## src/rtl/axil_pkg.sv

```systemverilog
// AXI-Lite response codes shared by the register slave
// and the interconnect's invalid-address responders.
package axil_pkg;

    typedef logic [1:0] axil_resp_t;

    localparam axil_resp_t RESP_OKAY   = 2'b00;
    localparam axil_resp_t RESP_SLVERR = 2'b10;
    localparam axil_resp_t RESP_DECERR = 2'b11;

endpackage

```

## src/rtl/axil_if.sv

```systemverilog
// AXI-Lite bundle: aw, w, b, ar and r channels with
// master and slave views.
interface axil_if #(
    parameter int ADDR_W = 32,
    parameter int DATA_W = 32
) ();

    logic [ADDR_W-1:0]     awaddr;
    logic                  awvalid;
    logic                  awready;
    logic [DATA_W-1:0]     wdata;
    logic [DATA_W/8-1:0]   wstrb;
    logic                  wvalid;
    logic                  wready;
    axil_pkg::axil_resp_t  bresp;
    logic                  bvalid;
    logic                  bready;
    logic [ADDR_W-1:0]     araddr;
    logic                  arvalid;
    logic                  arready;
    logic [DATA_W-1:0]     rdata;
    axil_pkg::axil_resp_t  rresp;
    logic                  rvalid;
    logic                  rready;

    modport s_axil (
        input  awaddr, awvalid, output awready,
        input  wdata, wstrb, wvalid, output wready,
        output bresp, bvalid, input bready,
        input  araddr, arvalid, output arready,
        output rdata, rresp, rvalid, input rready
    );

    modport m_axil (
        output awaddr, awvalid, input awready,
        output wdata, wstrb, wvalid, input wready,
        input  bresp, bvalid, output bready,
        output araddr, arvalid, input arready,
        input  rdata, rresp, rvalid, output rready
    );

endinterface

```

## src/rtl/axil_reg_slave.sv

```systemverilog
// AXI-Lite register bank: independent AW/W capture slots with
// byte strobes, registered read path, SLVERR on out-of-range.
module axil_reg_slave
    import axil_pkg::*;
#(
    parameter int                    NUM_REGS       = 16,
    parameter int                    AXI_DATA_WIDTH = 32,
    parameter int                    AXI_ADDR_WIDTH = 32,
    parameter logic [AXI_DATA_WIDTH-1:0] RESET_VALUE = 32'h0
) (
    input  logic                     aclk,
    input  logic                     aresetn,
    axil_if.s_axil                   s_axil,
    output logic [NUM_REGS-1:0][AXI_DATA_WIDTH-1:0] regs,
    output logic [NUM_REGS-1:0]      reg_wr_stb
);

    localparam int LOG2 = $clog2(NUM_REGS);
    localparam int IW   = (LOG2 > 0) ? LOG2 : 1;
    localparam int NB   = AXI_DATA_WIDTH / 8;

    typedef logic [AXI_ADDR_WIDTH-1:0] addr_t;

    function automatic logic [IW-1:0] f_idx(input addr_t a);
        return (NUM_REGS == 1) ? '0 : IW'(a >> 2);
    endfunction

    function automatic logic f_in_range(input addr_t a);
        return (a >> (LOG2 + 2)) == '0;
    endfunction

    logic                      r_aw_held;
    addr_t                     r_awaddr;
    logic                      r_w_held;
    logic [AXI_DATA_WIDTH-1:0] r_wdata;
    logic [NB-1:0]             r_wstrb;
    logic                      r_bvalid;
    axil_resp_t                r_bresp;
    logic                      r_rvalid;
    logic [AXI_DATA_WIDTH-1:0] r_rdata;
    axil_resp_t                r_rresp;

    logic                      w_aw_hs;
    logic                      w_w_hs;
    logic                      w_ar_hs;
    logic                      w_commit;
    addr_t                     w_waddr;
    logic [AXI_DATA_WIDTH-1:0] w_wdata;
    logic [NB-1:0]             w_wstrb;
    logic [IW-1:0]             w_widx;
    logic                      w_win;
    logic [IW-1:0]             w_ridx;
    logic                      w_rin;

    assign s_axil.awready = aresetn & ~r_aw_held & ~r_bvalid;
    assign s_axil.wready  = aresetn & ~r_w_held & ~r_bvalid;
    assign s_axil.arready = aresetn & ~r_rvalid;
    assign s_axil.bvalid  = r_bvalid;
    assign s_axil.bresp   = r_bresp;
    assign s_axil.rvalid  = r_rvalid;
    assign s_axil.rdata   = r_rdata;
    assign s_axil.rresp   = r_rresp;

    assign w_aw_hs  = s_axil.awvalid & s_axil.awready;
    assign w_w_hs   = s_axil.wvalid & s_axil.wready;
    assign w_ar_hs  = s_axil.arvalid & s_axil.arready;
    assign w_commit = (r_aw_held | w_aw_hs) & (r_w_held | w_w_hs);

    // A held beat takes priority; the live bus is used otherwise.
    assign w_waddr = r_aw_held ? r_awaddr : s_axil.awaddr;
    assign w_wdata = r_w_held ? r_wdata : s_axil.wdata;
    assign w_wstrb = r_w_held ? r_wstrb : s_axil.wstrb;
    assign w_widx  = f_idx(w_waddr);
    assign w_win   = f_in_range(w_waddr);
    assign w_ridx  = f_idx(s_axil.araddr);
    assign w_rin   = f_in_range(s_axil.araddr);

    always_ff @(posedge aclk) begin
        if (!aresetn) begin
            regs       <= {NUM_REGS{RESET_VALUE}};
            reg_wr_stb <= '0;
            r_aw_held  <= 1'b0;
            r_awaddr   <= '0;
            r_w_held   <= 1'b0;
            r_wdata    <= '0;
            r_wstrb    <= '0;
            r_bvalid   <= 1'b0;
            r_bresp    <= RESP_OKAY;
        end else begin
            reg_wr_stb <= '0;
            if (r_bvalid && s_axil.bready) begin
                r_bvalid <= 1'b0;
            end
            if (w_commit) begin
                r_aw_held <= 1'b0;
                r_w_held  <= 1'b0;
                r_bvalid  <= 1'b1;
                r_bresp   <= w_win ? RESP_OKAY : RESP_SLVERR;
                if (w_win) begin
                    reg_wr_stb[w_widx] <= 1'b1;
                    for (int k = 0; k < NB; k++) begin
                        if (w_wstrb[k]) begin
                            regs[w_widx][8*k +: 8] <= w_wdata[8*k +: 8];
                        end
                    end
                end
            end else begin
                if (w_aw_hs) begin
                    r_aw_held <= 1'b1;
                    r_awaddr  <= s_axil.awaddr;
                end
                if (w_w_hs) begin
                    r_w_held <= 1'b1;
                    r_wdata  <= s_axil.wdata;
                    r_wstrb  <= s_axil.wstrb;
                end
            end
        end
    end

    // Reads sample regs before any same-edge write lands.
    always_ff @(posedge aclk) begin
        if (!aresetn) begin
            r_rvalid <= 1'b0;
            r_rdata  <= '0;
            r_rresp  <= RESP_OKAY;
        end else begin
            if (r_rvalid && s_axil.rready) begin
                r_rvalid <= 1'b0;
            end
            if (w_ar_hs) begin
                r_rvalid <= 1'b1;
                r_rdata  <= w_rin ? regs[w_ridx] : '0;
                r_rresp  <= w_rin ? RESP_OKAY : RESP_SLVERR;
            end
        end
    end

endmodule
```

## src/flat_wrapper.sv

```systemverilog
// flat-port wrapper written by rule: the top's interface ports become plain ports
module axil_reg_slave_flat import axil_pkg::*;
#(
    parameter int                    NUM_REGS       = 16,
    parameter int                    AXI_DATA_WIDTH = 32,
    parameter int                    AXI_ADDR_WIDTH = 32,
    parameter logic [AXI_DATA_WIDTH-1:0] RESET_VALUE = 32'h0
)
  (aclk, aresetn, regs, reg_wr_stb, s_axil_awaddr, s_axil_awvalid, s_axil_awready, s_axil_wdata, s_axil_wstrb, s_axil_wvalid, s_axil_wready, s_axil_bresp, s_axil_bvalid, s_axil_bready, s_axil_araddr, s_axil_arvalid, s_axil_arready, s_axil_rdata, s_axil_rresp, s_axil_rvalid, s_axil_rready);
  axil_if s_axil_i ();
  input  logic aclk;
  input  logic aresetn;
  output logic [NUM_REGS-1:0][AXI_DATA_WIDTH-1:0] regs;
  output logic [NUM_REGS-1:0] reg_wr_stb;
  input wire logic [$bits(s_axil_i.awaddr)-1:0] s_axil_awaddr;
  input wire logic [$bits(s_axil_i.awvalid)-1:0] s_axil_awvalid;
  output wire logic [$bits(s_axil_i.awready)-1:0] s_axil_awready;
  input wire logic [$bits(s_axil_i.wdata)-1:0] s_axil_wdata;
  input wire logic [$bits(s_axil_i.wstrb)-1:0] s_axil_wstrb;
  input wire logic [$bits(s_axil_i.wvalid)-1:0] s_axil_wvalid;
  output wire logic [$bits(s_axil_i.wready)-1:0] s_axil_wready;
  output wire logic [$bits(s_axil_i.bresp)-1:0] s_axil_bresp;
  output wire logic [$bits(s_axil_i.bvalid)-1:0] s_axil_bvalid;
  input wire logic [$bits(s_axil_i.bready)-1:0] s_axil_bready;
  input wire logic [$bits(s_axil_i.araddr)-1:0] s_axil_araddr;
  input wire logic [$bits(s_axil_i.arvalid)-1:0] s_axil_arvalid;
  output wire logic [$bits(s_axil_i.arready)-1:0] s_axil_arready;
  output wire logic [$bits(s_axil_i.rdata)-1:0] s_axil_rdata;
  output wire logic [$bits(s_axil_i.rresp)-1:0] s_axil_rresp;
  output wire logic [$bits(s_axil_i.rvalid)-1:0] s_axil_rvalid;
  input wire logic [$bits(s_axil_i.rready)-1:0] s_axil_rready;
  assign s_axil_i.awaddr = s_axil_awaddr;
  assign s_axil_i.awvalid = s_axil_awvalid;
  assign s_axil_awready = s_axil_i.awready;
  assign s_axil_i.wdata = s_axil_wdata;
  assign s_axil_i.wstrb = s_axil_wstrb;
  assign s_axil_i.wvalid = s_axil_wvalid;
  assign s_axil_wready = s_axil_i.wready;
  assign s_axil_bresp = s_axil_i.bresp;
  assign s_axil_bvalid = s_axil_i.bvalid;
  assign s_axil_i.bready = s_axil_bready;
  assign s_axil_i.araddr = s_axil_araddr;
  assign s_axil_i.arvalid = s_axil_arvalid;
  assign s_axil_arready = s_axil_i.arready;
  assign s_axil_rdata = s_axil_i.rdata;
  assign s_axil_rresp = s_axil_i.rresp;
  assign s_axil_rvalid = s_axil_i.rvalid;
  assign s_axil_i.rready = s_axil_rready;
  axil_reg_slave #(.NUM_REGS(NUM_REGS), .AXI_DATA_WIDTH(AXI_DATA_WIDTH), .AXI_ADDR_WIDTH(AXI_ADDR_WIDTH), .RESET_VALUE(RESET_VALUE)) u_core (.aclk(aclk), .aresetn(aresetn), .s_axil(s_axil_i), .regs(regs), .reg_wr_stb(reg_wr_stb));
endmodule
```

## config.mk

```make
export PLATFORM = asap7
export DESIGN_NAME = axil_reg_slave_flat
export DESIGN_NICKNAME = d
export VERILOG_FILES = /design/src/rtl/axil_pkg.sv /design/src/rtl/axil_if.sv /design/src/rtl/axil_reg_slave.sv /design/src/flat_wrapper.sv
export SDC_FILE = /design/constraint.sdc
export NUM_CORES = 1
export LEC_CHECK = 0
export ABC_AREA = 1
export BUFFER_PORTS_ARGS = -buffer_cell BUFx2_ASAP7_75t_R
export CAP_MARGIN = 20
export CORE_MARGIN = 3
export CORE_UTILIZATION = 30
export CORNER = BC
export DETAILED_ROUTE_END_ITERATION = 7
export GPL_ROUTABILITY_DRIVEN = 0
export GPL_TIMING_DRIVEN = 0
export SYNTH_ARGS = -nofsm -noshare
export SYNTH_HDL_FRONTEND = slang
export SYNTH_SLANG_ARGS = --single-unit
export TNS_END_PERCENT = 5
```

## constraint.sdc

```tcl
# times in ps, capacitances in fF
create_clock -name aclk -period 280 [get_ports aclk]
set_input_delay 42 -clock aclk [delete_from_list [all_inputs] [get_ports aclk]]
set_output_delay 42 -clock aclk [all_outputs]
set_load 5 [all_outputs]
```

==> flow_metrics.py, run 1 <==
metrics = {
    "yosys": {
        "yosysWarnings": 1,
        "synth_xor_area_frac": 0,
        "synth_comb_area_leader": "simple AND/OR/NAND/NOR gates",
        "synth.top_cell.area_share": 0.348,
        "syn_area_per_cell_sq_um": 0.119,
        "syn_inst": 4437,
        "synth-seq-cells": 632,
        "synth_compound_area_frac": 0.246,
        "synth_ff_type": "DFFHQNx1",
        "synth.most_common_cell": "NOR2x1",
        "synth_cell_type_count": 33,
        "synthAdderAreaFrac": 0,
        "syn_area_sq_um": 529,
        "synth_common_cells": "NOR2x1, DFFHQNx1, INVx1, OAI21x1, AND2x2",
        "ys_top_cells_by_area": "DFFHQNx1, OAI21x1, NOR2x1",
        "synth_top_area_cell": "DFFHQNx1",
        "async_flop_share": 0,
        "yosys.area_share.simple": 0.301,
        "yosysSeqAreaShare": 0.348,
    },
    "grt": {
        "track_usage": 0.109,
        "grt_pass1_wl_um": 28800,
        "grt_overflow": 0,
        "grt_pass1_vias": 36977,
        "grt_max_degree": 24,
    },
    "floorplanning": {
        "ioPinCount": 676,
        "die_w_um": 48.0,
        "fp-row-count": 154,
        "die_area_sq_mm": 0.00230,
        "die_h_um": 48.0,
        "initial_core_util": 0.303,
        "core_area_sq_mm": 0.00174,
    },
    "clock_tree": {
        "cts_tree": "done",
        "path_clk_slew_ps": 13,
        "clk_latency_ps": 81,
        "htreeDepth": 2,
        "cts_root_buffer": "BUFx8",
        "cts_buffers": 38,
        "cts.sinks": 632,
        "clk_path_buf_depth": 3,
    },
    "timing": {
        "finalCritPeriodShare": 0.999,
        "holdWs_ps": 8.12,
        "rsz0062_at_grt": "yes",
        "relSlewSlack": 0.713,
        "max_freq_mhz": 3570,
        "hold_viol_final": 0,
        "setup_viol_count_final": 0,
        "clock_skew_ps": 9.54,
        "drv_slew": 0,
        "worst_pin_slew_ps": 91.9,
        "min_period_ps": 280,
    },
    "drt": {
        "drcViolationCount": 0,
        "antenna_left": 0,
        "routed_wirelength_um": 22000,
        "wl_per_cell_um": 3.82,
        "drtIter0Drc": 948,
        "vias_per_cell": 7.60,
        "detail_route.first_pass.iterations": 5,
        "vias": 43830,
    },
    "setup_path": {
        "endpoint_kind": "register",
        "crit_arrival_ps": 351,
        "cp_max_fo": 10,
        "critPathBufInv": 4,
        "rrSetupSlack_ps": 0.2,
        "cpPeakStageDelay_ps": 50,
        "critical_path_class": "register to register",
        "path_delay_family": "simple AND/OR/NAND/NOR gates",
        "critPathLaunchType": "register",
        "crit_top_cell": "NOR2x1",
        "slowest_stage": "DFFHQNx2",
        "required_ps": 352,
        "path_cells": "INVx3 > NOR2x1 > NAND2x1 > NOR3x1 > OAI21x1 > NOR2x2 > BUFx6f > BUFx12f > NAND3x1 > BUFx4f > AND2x2 > NOR2x1",
    },
    "min_path": {
        "hold_class": "input port to register",
    },
    "final_layout": {
        "fin_cells": 5770,
        "diodes": 0,
        "layout.nets": 5463,
        "fillCellCount": 8684,
        "drive_above_1_share": 0.392,
        "syn_to_final_growth_pct": 19.5,
    },
    "placement": {
        "io_buffers": 669,
        "place_hpwl_um": 18400,
        "dpl.cell_count": 5493,
    },
    "flow_run": {
        "maxCapViolCount": 0,
    },
    "power_and_ir_drop": {
        "powerDensity_mw_per_mm2": 12200,
        "p_leak_nw": 410,
        "ir_drop_mv": 7.78,
    },
    "run_status": {
        "status": "complete, no violations",
    },
}
[power breakdown]
part | internal [mW] | switching, mW
Sequential | 3.43 | 0.0214
Clock | 1.68 | 1.35
Combinational | 0.422 | 0.790
Total | 5.54 | 2.16
[state kept, by name, indices dropped and copies added (netlist names)]
signal / flops
u_core.r_aw_held: 1
u_core.s_axil.bresp: 1
u_core.s_axil.rdata: 32
u_core.regs: 512
u_core.s_axil.rresp: 1
u_core.r_wstrb: 4
u_core.r_w_held: 1
u_core.reg_wr_stb: 16
u_core.r_wdata: 32
u_core.s_axil.rvalid: 1
u_core.s_axil.bvalid: 1
u_core.r_awaddr: 30
[per-layer routing]
metal  track usage  wire, um  vias up  share of wire
M1               -         -    15792              -
M2           0.224      7910    24607           0.36
M3           0.225     10500     2866           0.48
M4          0.0530      2660      555           0.12
M5          0.0262       926        6          0.042
M6               0         1        4       0.000045
M7               0        11        -        0.00050
[final timing paths]
check | startpoint | to | depth (start not counted)
max reg2reg | u_core.r_aw_held$_SDFFE_PP0P_ | u_core.regs[62]$_SDFFE_PN0P_ | 12
max | u_core.r_aw_held$_SDFFE_PP0P_ | u_core.regs[62]$_SDFFE_PN0P_ | 12
min | aresetn | u_core.r_w_held$_SDFFE_PP0P_ | 4
min reg2reg | u_core.s_axil.bresp[1]$_SDFFE_PN0P_ | u_core.s_axil.bresp[1]$_SDFFE_PN0P_ | 1
[logic make-up (layout without fill, tap and decap cells)]
kind of cell / after synthesis / count (layout)
simple gates: 1655 / 1655
other cells: 1 / 2
compound gates: 1202 / 1202
buf+inv: 947 / 1893
flops: 632 / 632
[metrics by stage]
step / utilization / instance area, sq um / TNS, ps / power (mW) / setup slack, ps
2_1_floorplan: - / 529 / 0 / 4.44 / 19.4
3_3_place_gp: 0.338 / 589 / -7127 / 4.69 / -27.7
3_5_place_dp: 0.338 / 589 / -6907 / 4.69 / -25.8
4_1_cts: 0.359 / 626 / -88.1 / 7.70 / -8.36
5_1_grt: 0.362 / 632 / -213 / 7.84 / -7.18
6_report: 0.362 / 632 / 0 / 7.70 / 0.178
[layout by cell type (no fill, tap or decap), types with 9 or more instances in the layout]
cell type / count
BUFx4: 16
OA211x2: 66
AO221x1: 64
AND2x2: 467
NOR2x2: 26
INVx1: 592
NAND3x2: 55
DFFHQNx1: 631
BUFx4f: 23
AO21x1: 316
NOR2x1: 665
INVx2: 9
BUFx5: 10
AND3x1: 51
BUFx6f: 41
BUFx3: 109
NAND3x1: 86
BUFx16f: 34
OA21x2: 174
AND2x4: 17
NAND2x1: 270
AOI21x1: 64
BUFx2: 1032
OAI21x1: 516
[worst reg2reg max path, stage by stage, from the launching register on]
cell,delay [ps]
DFFHQNx2,50
INVx3,12
NOR2x1,10
NAND2x1,14
NOR3x1,16
OAI21x1,24
NOR2x2,17
BUFx6f,18
BUFx12f,18
NAND3x1,39
BUFx4f,29
AND2x2,19
NOR2x1,8
[layout make-up]
cell class                      count  area (sq um)  share of cell area
Inverter                          603          26.6              0.0421
Clock buffer                       64          16.7              0.0265
Sequential cell                   632           184               0.292
Buffer                            344          31.0              0.0491
Tie cell                            2        0.0875            0.000138
Timing Repair Buffer              878          65.1               0.103
Clock inverter                      4         0.889             0.00141
Multi-Input combinational cell   2857           296               0.468
Tap cell                          386          11.3              0.0178
[timing repair]
item,4_1_cts,5_1_grt
hold buffers,160,0
resized for setup,80,83
pin swaps,18,45
gates cloned,1,2
endpoints found under the setup margin,504,472
hold endpoints to repair,72,0
setup buffers,18,28
No activity file was read; power rests on OpenSTA's default activity.
==> inputs of run 2 (changes only) <==
--- a/config.mk
+++ b/config.mk
@@ -11,6 +11,7 @@
 export CORE_MARGIN = 3
 export CORE_UTILIZATION = 30
 export CORNER = BC
+export CTS_CLUSTER_SIZE = 14
 export DETAILED_ROUTE_END_ITERATION = 7
 export GPL_ROUTABILITY_DRIVEN = 0
 export GPL_TIMING_DRIVEN = 0
==> constraint.sdc (replaced) <==
# times in ps, capacitances in fF
create_clock -name aclk -period 360 [get_ports aclk]
set_input_delay 54 -clock aclk [delete_from_list [all_inputs] [get_ports aclk]]
set_output_delay 54 -clock aclk [all_outputs]
set_load 5 [all_outputs]
==> run 2 against run 1 <==
Count of clock-buffer cells in the layout fell by 11. Cell area fell by 2.5%. Final cell count fell by 1.5%. Fmax fell by 11%. Critical path depth did not move. Clock skew rose by 2.9 ps. Sequential share of layout area rose by 0.75 points. Non-clock buffer count fell by 74. Sequential cell count did not move. Combinational power fell by 24%. Utilization fell by 0.92 points. Die area did not move. Highest routed layer unchanged.
==> flow_metrics.py, run 2 (synthesis gave the netlist of run 1 again) <==
metrics = {
    "clock_tree": {
        "path_clk_slew_ps": 11,
        "cts_buffers": 51,
        "cts_tree": "done",
        "cts_root_buffer": "BUFx8",
        "clk_latency_ps": 85,
        "cts.sinks": 632,
        "htreeDepth": 2,
        "clk_path_buf_depth": 3,
    },
    "timing": {
        "holdWs_ps": 8.61,
        "setup_ws_ps": 44.8,
        "max_freq_mhz": 3170,
        "min_period_ps": 315,
        "fin_setup_tns_ps": 0,
        "clock_skew_ps": 12.5,
        "hold_viol_final": 0,
        "rsz0062_at_grt": "no",
        "finalCritPeriodShare": 0.876,
        "worst_pin_slew_ps": 93.1,
        "relSlewSlack": 0.709,
        "drv_slew": 0,
        "setup_viol_count_final": 0,
    },
    "min_path": {
        "whs_endpoint": "u_core.r_wstrb[2]$_SDFFE_PN0P_",
        "min_from": "s_axil_wstrb[2]",
        "hold-path-cell-count": 3,
        "hold_class": "input port to register",
    },
    "setup_path": {
        "critPathLaunchType": "register",
        "reg2reg_depth": 12,
        "r2r-end": "u_core.regs[140]$_SDFFE_PN0P_",
        "cp_max_fo": 10,
        "crit_arrival_ps": 384,
        "reg2reg_from": "u_core.r_aw_held$_SDFFE_PP0P_",
        "critical_path_class": "register to register",
        "required_ps": 429,
        "endpoint_kind": "register",
        "rrSetupSlack_ps": 45,
    },
    "drt": {
        "m2_length_um": 7960,
        "m3WireLength_um": 10500,
        "vias": 43362,
        "wl_per_cell_um": 3.87,
        "drtIter0Drc": 928,
        "antenna_left": 0,
        "detail_route.first_pass.iterations": 6,
        "vias_per_cell": 7.63,
        "drcViolationCount": 0,
        "routed_wirelength_um": 22000,
        "wl_m4_um": 2600,
    },
    "power_and_ir_drop": {
        "ir_drop_mv": 6.23,
        "p_total_mw": 5.99,
        "p_leak_nw": 390,
        "powerDensity_mw_per_mm2": 9730,
    },
    "final_layout": {
        "diodes": 0,
        "final_common_cell": "BUFx2",
        "fin_area_sq_um": 616,
        "largest_reg_flops": 512,
        "fin_cells": 5683,
        "final_util": 0.353,
        "layout.nets": 5402,
        "final_cell_mix": "BUFx2, NOR2x1, DFFHQNx1",
        "drive_above_1_share": 0.371,
        "syn_to_final_growth_pct": 16.4,
        "regMostFlops": "u_core.regs",
    },
    "grt": {
        "grt_pass1_vias": 36934,
        "grt_pass1_wl_um": 28800,
        "track_usage": 0.109,
        "grt_overflow": 0,
        "grt_max_degree": 15,
    },
    "floorplanning": {
        "die_w_um": 48.0,
        "fp-row-count": 154,
        "core_area_sq_mm": 0.00174,
        "die_area_sq_mm": 0.00230,
        "initial_core_util": 0.303,
        "die_h_um": 48.0,
        "ioPinCount": 676,
    },
    "placement": {
        "io_buffers": 669,
        "placed_cell_area_sq_um": 589,
        "place_hpwl_um": 18400,
        "dpl.cell_count": 5493,
        "pre_cts_slack_ps": 42.2,
    },
    "flow_run": {
        "maxCapViolCount": 0,
    },
    "run_status": {
        "status": "complete, no violations",
    },
}
## run 2: cell types whose count changed in the layout (fill, tap and decap cells not counted), sizes merged
cell | before | now
BUF | 1286 | 1201
INV | 605 | 603
## run 2: where the power goes
| group | internal [mW] | switching, mW |
|---|---|---|
| combinational | 0.317 | 0.596 |
| clock | 1.30 | 1.08 |
| sequential | 2.68 | 0.0167 |
| total | 4.30 | 1.69 |
## run 2: area by class of cell
cell class | instances | area, sq um
clock buffer | 53 | 16.3
buffer | 344 | 28.6
multi-input combinational | 2857 | 290
tap | 386 | 11.3
timing repair buffer | 804 | 58.6
clock inverter | 2 | 0.787
inverter | 603 | 26.4
sequential | 632 | 184
tie | 2 | 0.0875
fill | 8732 | 1130
## run 2: worst max-delay path by stage
stage	from	endpoint	slack, ps
floorplan	u_core.r_aw_held$_SDFFE_PP0P_	u_core.regs[486]$_SDFFE_PN0P_	99
global placement	aresetn	u_core.regs[143]$_SDFFE_PN0P_	42
detailed placement	aresetn	u_core.regs[140]$_SDFFE_PN0P_	42
CTS	u_core.r_aw_held$_SDFFE_PP0P_	u_core.regs[143]$_SDFFE_PN0P_	51
global route	u_core.r_aw_held$_SDFFE_PP0P_	u_core.regs[140]$_SDFFE_PN0P_	36
finish	u_core.r_aw_held$_SDFFE_PP0P_	u_core.regs[140]$_SDFFE_PN0P_	45
## run 2: timing repair
action | in CTS | in global routing
setup buffers | 0 | 0
hold endpoints to repair | 72 | 0
resized for setup | 0 | 0
hold buffers | 135 | 0
## run 2: metal layers
layer,track usage,vias to the layer above,share of wire
M2,0.223,24322,0.36
M4,0.0537,575,0.12
M1,-,15683,-
M6,0,8,0
M3,0.224,2764,0.48
M7,0.000667,-,0.00095
M5,0.0275,10,0.044
## run 2: critical path: stages, from the launching register on
cell	delay, ps
DFFHQNx1	52
INVx3	14
BUFx6f	19
NOR2x2	11
NAND3x1	11
NOR2x1	12
NOR2x1	21
NOR2x2	24
BUFx6f	24
BUFx4f	23
NAND3x1	43
OAI21x1	14
NOR2x1	9
==> inputs of run 3 (changes only) <==
--- a/config.mk
+++ b/config.mk
@@ -15,6 +15,8 @@
 export DETAILED_ROUTE_END_ITERATION = 7
 export GPL_ROUTABILITY_DRIVEN = 0
 export GPL_TIMING_DRIVEN = 0
+export MAX_ROUTING_LAYER = M5
+export SKIP_CTS_REPAIR_TIMING = 1
 export SYNTH_ARGS = -nofsm -noshare
 export SYNTH_HDL_FRONTEND = slang
 export SYNTH_SLANG_ARGS = --single-unit
==> run 3 against run 2 <==
Clock skew decreased by 1.6 ps. Critical path depth unchanged. Non-clock buffer count shrank 26. Largest cell class unchanged. Routed wire length down 0.27%. Clock power about the same. Critical endpoint unchanged. Highest routed layer is now M5. Cell area fell by 0.31%. First-iteration DRC count shrank 8.3%. Fmax decreased by 1.2%. Final cell count down 0.46%. Hold slack worse by 3.0 ps.
==> flow_metrics.py, run 3 (synthesis gave the netlist of run 1 again) <==
metrics = {
    "drt": {
        "m3WireLength_um": 10500,
        "routed_wirelength_um": 21900,
        "vias": 42845,
        "m2_length_um": 8150,
        "antenna_left": 0,
        "drcViolationCount": 0,
        "drtIter0Drc": 851,
        "wl_per_cell_um": 3.88,
        "vias_per_cell": 7.57,
        "wl_m4_um": 2390,
        "detail_route.first_pass.iterations": 4,
    },
    "floorplanning": {
        "fp-row-count": 154,
        "die_w_um": 48.0,
        "die_area_sq_mm": 0.00230,
        "initial_core_util": 0.303,
        "ioPinCount": 676,
        "die_h_um": 48.0,
        "core_area_sq_mm": 0.00174,
    },
    "clock_tree": {
        "clk_latency_ps": 83,
        "path_clk_slew_ps": 12,
        "clk_path_buf_depth": 3,
        "htreeDepth": 2,
        "cts_root_buffer": "BUFx8",
        "cts_buffers": 51,
        "cts.sinks": 632,
        "cts_tree": "done",
    },
    "final_layout": {
        "syn_to_final_growth_pct": 16.1,
        "regArea_sq_um": 184,
        "drive_above_1_share": 0.367,
        "multi_input_area_sq_um": 290,
        "final_util": 0.352,
        "largest_reg_flops": 512,
        "final_common_cell": "BUFx2",
        "fillCellCount": 8725,
        "layout.nets": 5376,
        "regMostFlops": "u_core.regs",
        "diodes": 0,
        "final_cell_mix": "BUFx2, NOR2x1, DFFHQNx1",
    },
    "timing": {
        "rsz0062_at_grt": "no",
        "relSlewSlack": 0.709,
        "setup_viol_count_final": 0,
        "finalCritPeriodShare": 0.886,
        "fin_setup_tns_ps": 0,
        "clock_skew_ps": 10.9,
        "max_freq_mhz": 3140,
        "hold_viol_final": 0,
        "min_period_ps": 319,
        "worst_pin_slew_ps": 93.1,
        "drv_slew": 0,
    },
    "grt": {
        "grt_overflow": 0,
        "grt_pass1_wl_um": 28600,
        "grt_pass1_vias": 36124,
        "track_usage": 0.141,
        "grt_max_degree": 15,
    },
    "setup_path": {
        "critical_path_class": "register to register",
        "endpoint_kind": "register",
        "critPathLaunchType": "register",
        "crit_arrival_ps": 387,
        "required_ps": 428,
        "rrSetupSlack_ps": 41,
        "cp_max_fo": 10,
    },
    "run_status": {
        "status": "complete, no violations",
    },
    "placement": {
        "io_buffers": 669,
        "place_hpwl_um": 18400,
    },
    "min_path": {
        "hold_class": "input port to register",
    },
    "power_and_ir_drop": {
        "powerDensity_mw_per_mm2": 9740,
        "ir_drop_mv": 6.18,
        "p_leak_nw": 389,
    },
    "flow_run": {
        "maxCapViolCount": 0,
    },
}
-- run 3: cell count changes in the layout (fill, tap and decap cells not counted) --
cell	previous run	this run
BUFx2	1025	999
-- run 3: area by class of cell --
cell class | count | share of cell area
multi-input cells | 2857 | 0.472
flip-flops and latches | 632 | 0.300
repair buffers | 778 | 0.0924
plain buffers | 344 | 0.0467
inverters | 603 | 0.0430
clock buffers | 53 | 0.0265
well taps | 386 | 0.0183
clock inverters | 2 | 0.00128
tie cells | 2 | 0.000142
-- run 3: critical path, stage by stage, from the launching register on --
cell and delay [ps]:
DFFHQNx1 52, INVx3 14, BUFx6f 19, NOR2x2 12
NAND3x1 11, NOR2x1 12, NOR2x1 20, NOR2x2 24
BUFx6f 24, BUFx4f 23, NAND3x1 44, OAI21x1 14
NOR2x1 9
-- run 3: metrics by stage --
| stage | hold WS, ps | cell area, sq um | std cells | setup WS [ps] | power, mW |
|---|---|---|---|---|---|
| 3_5_place_dp | 40.8 | 589 | 5493 | 42.0 | 3.65 |
| 3_3_place_gp | 40.9 | 589 | 5493 | 41.9 | 3.65 |
| 5_1_grt | -0.0961 | 614 | 5657 | 34.6 | 6.10 |
| 4_1_cts | -18.9 | 606 | 5548 | 50.9 | 5.96 |
| 6_report | 5.57 | 614 | 5657 | 41.1 | 5.98 |
| 2_1_floorplan | 39.2 | 529 | 4438 | 99.4 | 3.46 |
-- run 3: path summary, 6_finish.rpt --
check | start | endpoint | depth (start not counted)
hold / removal | s_axil_rready | u_core.s_axil.rvalid$_SDFFE_PN0P_ | 4
setup reg to reg | u_core.r_aw_held$_SDFFE_PP0P_ | u_core.regs[140]$_SDFFE_PN0P_ | 12
hold reg to reg | u_core.s_axil.bresp[1]$_SDFFE_PN0P_ | u_core.s_axil.bresp[1]$_SDFFE_PN0P_ | 1
setup / recovery | u_core.r_aw_held$_SDFFE_PP0P_ | u_core.regs[140]$_SDFFE_PN0P_ | 12
-- run 3: report_power, final --
group          switching (mW)  internal, mW
Clock                    1.08          1.30
Combinational           0.593         0.313
Sequential             0.0167          2.68
-- run 3: layer usage --
metal,up-vias,GRT usage,part of all wire
M1,15630,-,-
M2,23999,0.227,0.37
M3,2655,0.222,0.48
M4,561,0.0485,0.11
M5,0,0.0290,0.043
M6,0,-,0
M7,-,-,0
